[src/rtl/alu_arbiter.sv]
// alu_arbiter
//   Two-requester front end for a single shared ALU. At most one operation is
//   outstanding. A request is captured, issued to the ALU, and the ALU result
//   is held for the requester that owns it until that requester takes it.
//   On a tie the requester that did not complete last wins.
//
// Ports
//   clk, rst_n                     clock, async active-low reset
//   i_reqN_{a,b,op,signed,valid}   requester N operands + request valid (N=0,1)
//   o_reqN_ready                   request accept, only in IDLE for the granted side
//   o_resN_{result,error,valid}    result to requester N, i_resN_ready takes it
//   o_alu_input_*                  registered operands toward the ALU
//   i_alu_result*, o_alu_result_ready  ALU result handshake
//   i_abort                        cancel the in-flight operation
//   o_busy, o_owner                not-IDLE flag, index of the current owner
module alu_arbiter #(
  parameter int DATA_WIDTH = 16
) (
  input  logic                  clk,
  input  logic                  rst_n,
  input  logic [DATA_WIDTH-1:0] i_req0_a,
  input  logic [DATA_WIDTH-1:0] i_req0_b,
  input  logic [1:0]            i_req0_op,
  input  logic                  i_req0_signed,
  input  logic                  i_req0_valid,
  output logic                  o_req0_ready,
  input  logic [DATA_WIDTH-1:0] i_req1_a,
  input  logic [DATA_WIDTH-1:0] i_req1_b,
  input  logic [1:0]            i_req1_op,
  input  logic                  i_req1_signed,
  input  logic                  i_req1_valid,
  output logic                  o_req1_ready,
  output logic [DATA_WIDTH-1:0] o_res0_result,
  output logic                  o_res0_error,
  output logic                  o_res0_valid,
  input  logic                  i_res0_ready,
  output logic [DATA_WIDTH-1:0] o_res1_result,
  output logic                  o_res1_error,
  output logic                  o_res1_valid,
  input  logic                  i_res1_ready,
  output logic [DATA_WIDTH-1:0] o_alu_input_a,
  output logic [DATA_WIDTH-1:0] o_alu_input_b,
  output logic [1:0]            o_alu_input_op,
  output logic                  o_alu_input_signed,
  output logic                  o_alu_input_valid,
  input  logic                  i_alu_input_ready,
  input  logic [DATA_WIDTH-1:0] i_alu_result,
  input  logic                  i_alu_error,
  input  logic                  i_alu_result_valid,
  output logic                  o_alu_result_ready,
  input  logic                  i_abort,
  output logic                  o_busy,
  output logic                  o_owner
);

  typedef enum logic [2:0] {IDLE, ISSUE, WAIT, RETURN, DRAIN} state_t;

  typedef struct packed {
    logic [DATA_WIDTH-1:0] a;
    logic [DATA_WIDTH-1:0] b;
    logic [1:0]            op;
    logic                  sgn;
  } req_t;

  typedef struct packed {
    logic [DATA_WIDTH-1:0] result;
    logic                  error;
  } rsp_t;

  state_t     state, state_nxt;
  req_t       req_q, req_d;
  rsp_t       rsp_q, rsp_d;
  logic       owner_q, owner_d;
  logic       last_q, last_d;
  req_t [1:0] req_in;
  logic [1:0] req_vld, req_rdy, res_rdy, res_vld;
  logic       grant, alu_in_vld, alu_res_rdy;

  assign req_in[0] = '{a: i_req0_a, b: i_req0_b, op: i_req0_op, sgn: i_req0_signed};
  assign req_in[1] = '{a: i_req1_a, b: i_req1_b, op: i_req1_op, sgn: i_req1_signed};
  assign req_vld   = {i_req1_valid, i_req0_valid};
  assign res_rdy   = {i_res1_ready, i_res0_ready};

  // Sole requester wins; on a tie the side that did not complete last wins.
  assign grant = (&req_vld) ? ~last_q : req_vld[1];

  always_comb begin
    state_nxt   = state;
    req_d       = req_q;
    rsp_d       = rsp_q;
    owner_d     = owner_q;
    last_d      = last_q;
    req_rdy     = '0;
    res_vld     = '0;
    alu_in_vld  = 1'b0;
    alu_res_rdy = 1'b0;
    case (state)
      IDLE: begin
        // Abort is ignored here; the grant still goes through.
        if (|req_vld) begin
          req_rdy[grant] = 1'b1;
          req_d          = req_in[grant];
          owner_d        = grant;
          state_nxt      = ISSUE;
        end
      end
      ISSUE: begin
        alu_in_vld = 1'b1;
        // A handshake in the abort cycle means the ALU owns the op: drain it.
        if (i_alu_input_ready) state_nxt = i_abort ? DRAIN : WAIT;
        else if (i_abort)      state_nxt = IDLE;
      end
      WAIT: begin
        alu_res_rdy = 1'b1;
        if (i_abort) begin
          state_nxt = i_alu_result_valid ? IDLE : DRAIN;
        end else if (i_alu_result_valid) begin
          rsp_d     = '{result: i_alu_result, error: i_alu_error};
          state_nxt = RETURN;
        end
      end
      RETURN: begin
        // Abort masks the valid so a result is never seen as delivered.
        if (i_abort) begin
          state_nxt = IDLE;
        end else begin
          res_vld[owner_q] = 1'b1;
          if (res_rdy[owner_q]) begin
            last_d    = owner_q;
            state_nxt = IDLE;
          end
        end
      end
      DRAIN: begin
        alu_res_rdy = 1'b1;
        if (i_alu_result_valid) state_nxt = IDLE;
      end
      default: state_nxt = IDLE;
    endcase
  end

  always_ff @(posedge clk or negedge rst_n) begin
    if (!rst_n) begin
      state   <= IDLE;
      req_q   <= '0;
      rsp_q   <= '0;
      owner_q <= 1'b0;
      last_q  <= 1'b1;
    end else begin
      state   <= state_nxt;
      req_q   <= req_d;
      rsp_q   <= rsp_d;
      owner_q <= owner_d;
      last_q  <= last_d;
    end
  end

  assign o_req0_ready       = req_rdy[0];
  assign o_req1_ready       = req_rdy[1];
  assign o_alu_input_a      = req_q.a;
  assign o_alu_input_b      = req_q.b;
  assign o_alu_input_op     = req_q.op;
  assign o_alu_input_signed = req_q.sgn;
  assign o_alu_input_valid  = alu_in_vld;
  assign o_alu_result_ready = alu_res_rdy;
  assign o_res0_result      = rsp_q.result;
  assign o_res0_error       = rsp_q.error;
  assign o_res0_valid       = res_vld[0];
  assign o_res1_result      = rsp_q.result;
  assign o_res1_error       = rsp_q.error;
  assign o_res1_valid       = res_vld[1];
  assign o_busy             = (state != IDLE);
  assign o_owner            = owner_q;

endmodule

[config.mk]
export PLATFORM = asap7
export DESIGN_NAME = alu_arbiter
export DESIGN_NICKNAME = d
export VERILOG_FILES = /design/src/rtl/alu_arbiter.sv
export SDC_FILE = /design/constraint.sdc
export NUM_CORES = 1
export LEC_CHECK = 0
export BUFFER_PORTS_ARGS = -buffer_cell BUFx2_ASAP7_75t_R
export CAP_MARGIN = 10
export CORE_ASPECT_RATIO = 1.25
export CORE_UTILIZATION = 25
export CORNER = TC
export DETAILED_ROUTE_END_ITERATION = 10
export GPL_ROUTABILITY_DRIVEN = 1
export SLEW_MARGIN = 20
export SYNTH_ARGS = -nofsm -noshare
export SYNTH_HDL_FRONTEND = slang
export SYNTH_SLANG_ARGS = --single-unit
[constraint.sdc]
# times in ps, capacitances in fF
create_clock -name clk -period 779 [get_ports clk]
set_input_delay 155.8 -clock clk [delete_from_list [all_inputs] [get_ports clk]]
set_output_delay 155.8 -clock clk [all_outputs]
set_load 0.5 [all_outputs]
# Yosys cells after proc, flatten, opt, wreduce, memory -nomap -nowiden
# Cells that the tools add are included.
op_classes:
  n_lt_le_gt_ge: 4
  eq_ne: 9
  n_mux: 26
  bitwise: 2
  reduce_logical: 11
op_table:
  columns: ["operator", "count"]
  rows:
  - ["2-to-1 mux 35 bit", 2]
  - ["2-to-1 mux 3 bit", 10]
  - ["one-hot mux 3 bit (5 select lines)", 1]
  - ["inequality test 3 bit (second input constant)", 3]
  - ["2-to-1 mux 2 bit", 4]
  - ["2-to-1 mux 1 bit", 7]
  - ["== test 3 x 2 -> 1 bit (second input constant)", 2]
  - ["AND reduction 3 bit", 2]
  - ["AND reduction 5 bit", 1]
  - ["< comparator 1 x 2 -> 1 bit (second input constant)", 2]
  - ["inequality test 2 bit (second input constant)", 2]
  - ["AND reduction 2 bit", 2]
  - ["OR reduction 2 bit", 2]
  - ["== test 3 x 1 -> 1 bit (second input constant)", 1]
  - ["== test 3 bit (second input constant)", 1]
  - ["zero test 3 bit", 1]
  - ["nonzero test 3 bit", 1]
  - ["demux 1 bit (select 1 bit)", 2]
  - [">= comparator 1 bit (second input constant)", 2]
  - ["logical AND 1 bit", 2]
  - ["inverter 1 bit", 2]
totals:
  regBits: 57
  input_bits: 96
  out_inout_bits: 77
  elab_cells: 61

# Depth between registers and ports, before layout
# Gate-level depths: netlist of run 1.
depth:
  ltp_word: 8
  depth_mapped: 8
  depth_no_buf: 5

# Least setup slack after synthesis of run 1
# OpenSTA, ideal clock, no wires.
synth_path:
  path_type: "input-to-output"
  from: "input i_req0_valid"
  to: "output o_req0_ready"
  t_arrival_ps: 256.6
  required_ps: 623.2
  slack_ps: 366.6
  path_stages: 5
  n_path_buf: 2
  cell_sequence: "NOR2x1 OR2x2 BUFx6f NOR2x2 BUFx6f"
synth_between:
  elab_chain_cells: 8
  elab_cells_between_ends: 10
  classes_between: "order compare (2); mux (5); reduce/logical (3)"
synth_rtl:
  columns: ["element", "line", "source"]
  rows:
  - ["start, declared", "25", "input logic i_req0_valid,"]
  - ["AND reduction 2 bit", "85", "assign grant = (&req_vld) ? ~last_q : req_vld[1];"]
  - ["2-to-1 mux 1 bit", "85", null]
  - ["< comparator 1 x 2 -> 1 bit (implied by the code) or >= comparator 1 bit (tied branches)", "101", "req_rdy[grant] = 1'b1;"]
  - ["logical AND 1 bit (implied by the code)", "101", null]
  - ["2-to-1 mux 1 bit (implied by the code)", "101", null]
  - ["demux 1 bit (select 1 bit)", "101", null]
  - ["2-to-1 mux 2 bit (*)", "100", "if (|req_vld) begin"]
  - ["2-to-1 mux 2 bit (*)", "97", "case (state)"]
  - ["end, declared", "26", "output logic o_req0_ready,"]
# Every way passes the cells marked *; elsewhere a longest branch is shown, timed or not.

# Final worst setup path of run 1
layout_path:
  from: "register state[2]"
  to: "output o_req0_ready"
layout_between:
  elab_chain_cells: 2
layout_rtl:
  columns: ["element", "line", "source"]
  rows:
  - ["start, declared", "70", "state_t state, state_nxt;"]
  - ["start signal, assigned", "150", "state <= state_nxt;"]
  - ["zero test 3 bit", "97", null]
  - ["2-to-1 mux 2 bit", "97", null]
# Every way passes these cells.

==> results.cfg, run 1 <==
[final_layout]
final_cells = 573
drive_above_1_share = 0.552
area_delta_synth_final_pct = 43.1
nets = 561
post-route-util = 0.362
n_antenna_cell = 0

[die]
ios = 173
core_area_um2 = 158
start_util = 0.253
die-area_um2 = 215
rows = 52
die_h_um = 16.2
die_x_um = 13.3

[setup_path]
reg2reg_to = o_alu_input_a[0]
crit_fanout = 37
r2r-start = state[2]
ff2ff_path_depth = 5
slowest_stage = NOR2x2
start_kind = flop
rrSetupSlack_ps = 401
critPathKind = flop to output port
path_buf_inv = 2
slowest_delay_ps = 89
worstPathCellList = AND3x4 -> INVx4 -> OR2x2 -> NOR2x2 -> BUFx2
endpoint_kind = output port
crit_path_start = state[2]
crit_family = simple AND/OR/NAND/NOR gates
required_ps = 623
crit_arrival_ps = 409

[grt]
grt-busiest-layer = M2
grt-ovfl-total = 0
grt_pass1_wl_mm = 1.58
grt_max_degree = 58
use_m4 = 0.0333
grt_pass1_vias = 3274
grtUsagem2 = 0.123
grtUsageTotal = 0.0574
grt_use_m3 = 0.102

[place]
place_ws_ps = 227
globalplace.congestion = 0.556
portBuffers = 172
dp_cells = 558
hpwlAfterDp_um = 808

[yosys]
synth.largest_area_cell = DFFASRHQNx1
yosysMostFrequentCell = INVx1
ys.warnings.count = 1
synthTopCellsByArea = DFFASRHQNx1 (54%), AO222x2 (16%), INVx1 (6.5%)
synth_cell_types = 23
synth_flop_cell = DFFASRHQNx1
synthArstFlopShare = 1.00
synthTopCellsByCount = INVx1 (60), DFFASRHQNx1 (57), AO222x2 (36)
postSynthCellCount = 256
synth_area_um2 = 40.1
syn_area_per_cell_um2 = 0.157
ys_ff_latch = 57
synth-seq-area-share = 0.539
synth_top_area_frac = 0.539

[sta]
setup_viol = 0
totalNegativeSetupSlack_ps = 0
fin_ws_ps = 214
finalHoldViolations = 0
finalCritPeriodShare = 0.725
fin_worst_skew_ps = 3.60
layout_min_cycle_time_ps = 565
fmax_mhz = 1770
rsz0062_at_grt = false
worst_hold_slack_ps = 64.3
tightest_slew_ps = 182
slew_headroom = 0.432
drv_slew = 0

[run_status]
status = complete, no violations

[power_and_ir_drop]
irDropWorstVdd_mv = 1.92
p_leak_nw = 38.7
power_density_nw_per_um2 = 7780

[routing]
postRouteAntennaNets = 0
dr.pass1.iters = 3
wl_mm = 1.02
wire_per_inst_um = 1.77
post_drt_via_cell_ratio = 5.77
num_vias = 3306
drtIter0Drc = 53
drc = 0

[min_path]
holdPathStages = 1
worstHoldStart = o_owner
min_to = last_q
worstHoldPathType = flop to flop

[cts]
clk_path_buf_depth = 2
tritoncts = done
cts_root_buffer = BUFx4
numCtsBuffers = 9
cts-hold-fix-buffers = 0
htreeDepth = 3
path_clk_slew_ps = 20
clock_latency_ps = 60
cts_resized = 0
clock-sinks = 57
postCtsSetupBuffers = 0

[run]
maxCapViolCount = 0
how the worst max path moves through the flow:
stage / endpoint / slack [ps] / depth (start not counted)
global placement: o_req0_ready / 230 / 5
finish: o_req0_ready / 214 / 5
global route: o_req0_ready / 196 / 5
detailed placement: o_req0_ready / 227 / 5
floorplan: o_req0_ready / 367 / 5
CTS: o_req0_ready / 215 / 5
worst register-to-register path, stage delays in order (launching register included):
cell         delay, ps
DFFASRHQNx1         88
AND3x4              43
INVx4                8
OR2x2               69
NOR2x2              91
AO222x2             73
stage by stage:
step	instance area [um2]	power [mW]
2_1_floorplan	42.6	0.317
3_3_place_gp	55.6	0.378
3_5_place_dp	55.6	0.379
4_1_cts	57.4	0.451
5_1_grt	57.4	0.465
6_report	57.4	0.446
report_power, final:
group	switching (mW)	total (mW)	leakage, nW	internal (mW)
clock network	0.0301	0.0717	2.31	0.0416
registers	0.0198	0.164	10.2	0.144
logic	0.0890	0.211	26.1	0.122
total	0.139	0.446	38.7	0.308
logic make-up after synthesis:
family | after synthesis | share of synthesized area
buffers and inverters | 93 | 0.135
AOI/OAI and AO/OA | 67 | 0.237
DFF | 57 | 0.539
and+or+nand+nor | 38 | 0.0876
other | 1 | 0.00109
sequential cells by signal, summed over array words and instances (netlist names):
register / count
o_alu_input_op: 2
o_alu_input_a: 16
o_alu_input_signed: 1
state: 3
o_res0_error: 1
o_res0_result: 16
o_owner: 1
o_alu_input_b: 16
last_q: 1
cell type report:
class | count | area [um2]
Fill cell | 758 | 101
Clock inverter | 1 | 0.0729
Inverter | 61 | 2.71
Tie cell | 57 | 2.49
Sequential cell | 57 | 21.6
Clock buffer | 14 | 1.75
Tap cell | 104 | 3.03
Timing Repair Buffer | 174 | 12.7
Multi-Input combinational cell | 105 | 13.0
placed cells by master, fill, tap and decap left out:
cell type and instances:
BUFx3 2, BUFx10 2, INVx4 1, AOI22x1 1, BUFx4 9, AO222x2 36
AND4x1 1, AOI21x1 1, OAI21x1 2, TIEHIx1 57, AND3x1 2, AO21x1 4
OR3x1 2, NOR2x1 3, AND2x2 6, NAND2x1 20, BUFx2 173, NOR2x2 1
BUFx8 2, AND3x4 1, DFFASRHQNx1 57, INVx1 60, OR2x2 2, INVx3 1
OA211x2 2, OA21x2 21
routing by layer:
metal / up-vias / share of wire / routed length, um
M1: 1222 / - / -
M2: 1740 / 0.38 / 382
M3: 266 / 0.42 / 431
M4: 78 / 0.13 / 137
M5: 0 / 0.065 / 66
M6: 0 / 0 / 0
M7: - / 0 / 0
(Power assumes the default switching activity.)
==> run 2, diff against run 1 <==
==> constraint.sdc (replaced) <==
# times in ps, capacitances in fF
create_clock -name clk -period 480 [get_ports clk]
set_input_delay 96 -clock clk [delete_from_list [all_inputs] [get_ports clk]]
set_output_delay 96 -clock clk [all_outputs]
set_load 0.5 [all_outputs]
==> results.cfg, run 2 (synthesized netlist as in run 1, its figures left out) <==
[power_and_ir_drop]
sequentialPowerShare = 0.369
power_density_nw_per_um2 = 12500
p_comb_frac = 0.484
clockPowerShare = 0.147
swShare = 0.325
p_int_mw = 0.487
irDropWorstVdd_mv = 3.68
power.switching_mw = 0.234
p_leak_nw = 38.7
power_mw = 0.722

[setup_path]
critPathKind = flop to output port
start_kind = flop
crit_fanout = 6
crit_path_start = state[1]
required_ps = 384
crit_arrival_ps = 276
endpoint_kind = output port
r2r-start = state[2]

[sta]
fin_worst_skew_ps = 4.42
finalCritPeriodShare = 0.775
rsz0062_at_grt = false
slew_headroom = 0.450
totalNegativeSetupSlack_ps = 0
finalHoldViolations = 0
fmax_mhz = 2690
worst_hold_slack_ps = 56.2
layout_min_cycle_time_ps = 372
tightest_slew_ps = 176
drv_slew = 0
setup_viol = 0

[place]
hpwlAfterDp_um = 841
portBuffers = 172
globalplace.congestion = 0.547
dp_cells = 561

[die]
die_h_um = 16.2
core_area_um2 = 158
die_x_um = 13.3
die-area_um2 = 215
ios = 173
rows = 52
start_util = 0.253

[routing]
post_drt_via_cell_ratio = 5.74
postRouteAntennaNets = 0
drtIter0Drc = 74
num_vias = 3310
wire_per_inst_um = 1.86
wl_mm = 1.07
dr.pass1.iters = 2
drc = 0

[cts]
postCtsSetupBuffers = 0
htreeDepth = 3
clock_latency_ps = 61
clk_path_buf_depth = 2
numCtsBuffers = 9
tritoncts = done
clock-sinks = 57
cts_resized = 0
cts_root_buffer = BUFx4
path_clk_slew_ps = 21
cts-hold-fix-buffers = 0

[grt]
grt_pass1_vias = 3313
grtUsageTotal = 0.0602
grt-ovfl-total = 0
grt_max_degree = 41
grt_pass1_wl_mm = 1.65

[final_layout]
nets = 564
nFillCells = 742
drive_above_1_share = 0.556
layout_common_cells = BUFx2 (173), INVx1 (60), DFFASRHQNx1 (57), TIEHIx1 (57), AO222x2 (36)
final_cells = 577
area_delta_synth_final_pct = 43.4
layout_commonest_cell = BUFx2
n_antenna_cell = 0

[min_path]
worstHoldPathType = input pin to flop
worstHoldStart = i_alu_result[6]

[run]
maxCapViolCount = 0

[run_status]
status = complete, no violations
run 2: critical path, stage by stage, from the launching register on:
cell and delay (ps):
DFFASRHQNx1 81, INVx1 36, AND4x1 52, AND2x2 28, BUFx2 17
run 2: final cells by class:
cell class                 count  area (um2)  share of cell area
sequential                    57        21.6               0.376
multi-input combinational    105        13.0               0.227
timing repair buffer         177        13.0               0.226
tap                          104        3.03              0.0527
inverter                      61        2.71              0.0471
tie                           57        2.49              0.0433
clock buffer                  12        1.34              0.0233
clock inverter                 4       0.321             0.00558
run 2: metal layers:
| layer | vias up | share of wire | track usage | wire [um] |
|---|---|---|---|---|
| M1 | 1229 | - | - | - |
| M2 | 1747 | 0.37 | 0.125 | 399 |
| M3 | 254 | 0.44 | 0.111 | 474 |
| M4 | 80 | 0.12 | 0.0357 | 132 |
| M5 | 0 | 0.061 | 0.0273 | 65 |
| M6 | 0 | 0 | 0 | 0 |
| M7 | - | 0 | 0 | 0 |
run 2: worst paths after layout:
path	cells past startpoint	end	slack [ps]
min in group asynchronous	1	o_res0_result[6]	64
worst min register to register	1	last_q	65
worst max register to register	6	o_alu_input_b[11]	175
max in group asynchronous	2	o_alu_input_a[10]	310
worst min-delay path	2	o_res0_result[6]	56
worst max-delay path	4	o_res0_valid	108
run 2: per-stage QoR:
stage / area (um2) / utilization / worst slack [ps]
2_1_floorplan: 42.6 / - / 176
3_3_place_gp: 55.9 / 0.353 / 156
3_5_place_dp: 55.9 / 0.353 / 156
4_1_cts: 57.5 / 0.363 / 107
5_1_grt: 57.5 / 0.363 / 96.9
6_report: 57.5 / 0.363 / 108
run 2: power groups by stage:
stage	combinational [mW]	clock [mW]	sequential, mW
after floorplan	0.250	0	0.264
after global placement	0.348	0	0.270
after detailed placement	0.353	0	0.270
after CTS	0.354	0.110	0.267
after global routing	0.369	0.114	0.270
final	0.349	0.106	0.266
==> run 3, diff against run 2 <==
--- a/config.mk
+++ b/config.mk
@@ -5,6 +5,7 @@
 export SDC_FILE = /design/constraint.sdc
 export NUM_CORES = 1
 export LEC_CHECK = 0
+export ABC_AREA = 1
 export BUFFER_PORTS_ARGS = -buffer_cell BUFx2_ASAP7_75t_R
 export CAP_MARGIN = 10
 export CORE_ASPECT_RATIO = 1.25
==> constraint.sdc (replaced) <==
# times in ps, capacitances in fF
create_clock -name clk -period 310 [get_ports clk]
set_input_delay 62 -clock clk [delete_from_list [all_inputs] [get_ports clk]]
set_output_delay 62 -clock clk [all_outputs]
set_load 0.5 [all_outputs]
==> results.cfg, run 3 <==
[die]
rows = 56
die-area_um2 = 244
ios = 173
start_util = 0.253
die_x_um = 14.2
die_h_um = 17.2
core_area_um2 = 183

[grt]
grt-ovfl-total = 0
grtUsageTotal = 0.0590
grt_pass1_vias = 3957
grt_max_degree = 36
grt_pass1_wl_mm = 1.83

[sta]
fmax_mhz = 3280
finalCritPeriodShare = 0.982
slew_headroom = 0.664
tightest_slew_ps = 107
drv_slew = 0
finalHoldViolations = 0
setup_viol = 0
fin_worst_skew_ps = 4.00
fin_ws_ps = 5.46
layout_min_cycle_time_ps = 305
worst_hold_slack_ps = 8.35
rsz0062_at_grt = true

[cts]
numCtsBuffers = 9
path_clk_slew_ps = 20
clock_latency_ps = 61
htreeDepth = 3
tritoncts = done
clk_path_buf_depth = 2
cts-hold-fix-buffers = 0
clock-sinks = 57
cts_root_buffer = BUFx4

[routing]
wire_per_inst_um = 1.69
drc = 0
num_vias = 3725
drtIter0Drc = 59
postRouteAntennaNets = 0
dr.pass1.iters = 4
wl_mm = 1.15
post_drt_via_cell_ratio = 5.49

[final_layout]
nFillCells = 925
post-route-util = 0.357
nets = 658
layout_common_cells = BUFx2 (172), INVx1 (96), DFFASRHQNx1 (57), TIEHIx1 (57), OAI21x1 (39)
final_cells = 679
drive_above_1_share = 0.377
n_antenna_cell = 0
area_delta_synth_final_pct = 41.3
layout_commonest_cell = BUFx2

[place]
place_ws_ps = 48.2
portBuffers = 172
hpwlAfterDp_um = 913
dp_cells = 657
globalplace.congestion = 0.545

[run]
maxCapViolCount = 0

[power_and_ir_drop]
p_leak_nw = 43.9
power_density_nw_per_um2 = 20600
irDropWorstVdd_mv = 4.51
power_mw = 1.34

[yosys]
synth_area_um2 = 46.2
synth_cell_types = 21
ys.warnings.count = 1
postSynthCellCount = 342
yosysMostFrequentCell = INVx1
syn_area_per_cell_um2 = 0.135
synth_top_area_frac = 0.468
synth_flop_cell = DFFASRHQNx1
synthTopCellsByArea = DFFASRHQNx1 (47%), AOI22x1 (11%), OAI21x1 (9.8%)
synth.largest_area_cell = DFFASRHQNx1
synthTopCellsByCount = INVx1 (97), DFFASRHQNx1 (57), OAI21x1 (39)
ys_ff_latch = 57
synth-seq-area-share = 0.468
synthArstFlopShare = 1.00

[setup_path]
endpoint_kind = output port
start_kind = flop
crit_fanout = 5
critPathKind = flop to output port
crit_arrival_ps = 243
required_ps = 248

[min_path]
worstHoldPathType = input pin to async pin

[run_status]
status = complete, no violations
[run 3: changes by cell type in the layout (fill, tap and decap cells not counted), moves of 7 or more]
cell / before / now
AO222x2: 36 / 0
AOI22x1: 1 / 36
NAND2x1: 20 / 11
INVx1: 60 / 96
NOR2x1: 3 / 11
BUFx3: 5 / 12
OAI21x1: 2 / 39
OA21x2: 21 / 1
AO21x1: 4 / 20
AND3x1: 2 / 18
[run 3: where the power goes]
group | leakage, nW | total (mW) | internal [mW] | switching (mW)
registers | 9.61 | 0.413 | 0.373 | 0.0403
logic | 31.7 | 0.733 | 0.332 | 0.401
clock network | 2.61 | 0.197 | 0.120 | 0.0775
[run 3: area by class of cell]
class                           count  area [um2]  share of cell area
Sequential cell                    57        21.6               0.331
Clock buffer                       16        2.03              0.0310
Inverter                           99        4.40              0.0674
Tap cell                          112        3.27              0.0500
Multi-Input combinational cell    152        17.4               0.267
Timing Repair Buffer              186        14.1               0.216
Tie cell                           57        2.49              0.0382
[run 3: per-stage QoR]
step / setup TNS [ps] / area [um2]
3_5_place_dp: 0 / 62.4
6_report: 0 / 65.3
5_1_grt: -3.57 / 65.3
4_1_cts: 0 / 64.8
2_1_floorplan: 0 / 48.7
3_3_place_gp: 0 / 62.4
[run 3: what timing repair did]
action	in CTS	in global routing
setup endpoints to repair	5	4
pin swaps	2	4
resized for setup	1	6
setup buffers	4	2
[run 3: cells by family (layout without fill, tap and decap cells)]
logic type,after synthesis,after routing,synth area share
simple gates,52,52,0.109
buf+inv,132,301,0.160
flops,57,57,0.468
compound gates,100,100,0.262
other cells,1,57,0.000946
[run 3: metal layers]
metal,track usage,vias to the layer above,wire [um]
M7,0,-,0
M6,0,0,0
M5,0.0405,2,117
M4,0.0241,123,116
M3,0.116,282,542
M2,0.111,1881,372
M1,-,1437,-
[run 3: worst max-delay path: stages (launching register included)]
cell,delay [ps]
DFFASRHQNx1,75
BUFx6f,31
OR3x1,40
NAND2x1,16
BUFx3,18
[run 3: final timing paths]
check	slack [ps]	startpoint	endpoint	depth (start not counted)
max reg2reg	43	state[1]	o_alu_input_b[5]	6
min in group clk	17	i_req0_a[9]	o_alu_input_a[9]	3
min reg2reg	70	o_alu_input_b[12]	o_alu_input_b[12]	3
min	8	rst_n	o_res0_result[1]	1
max in group asynchronous	215	rst_n	o_alu_input_a[15]	2
max	5	state[2]	o_alu_result_ready	4
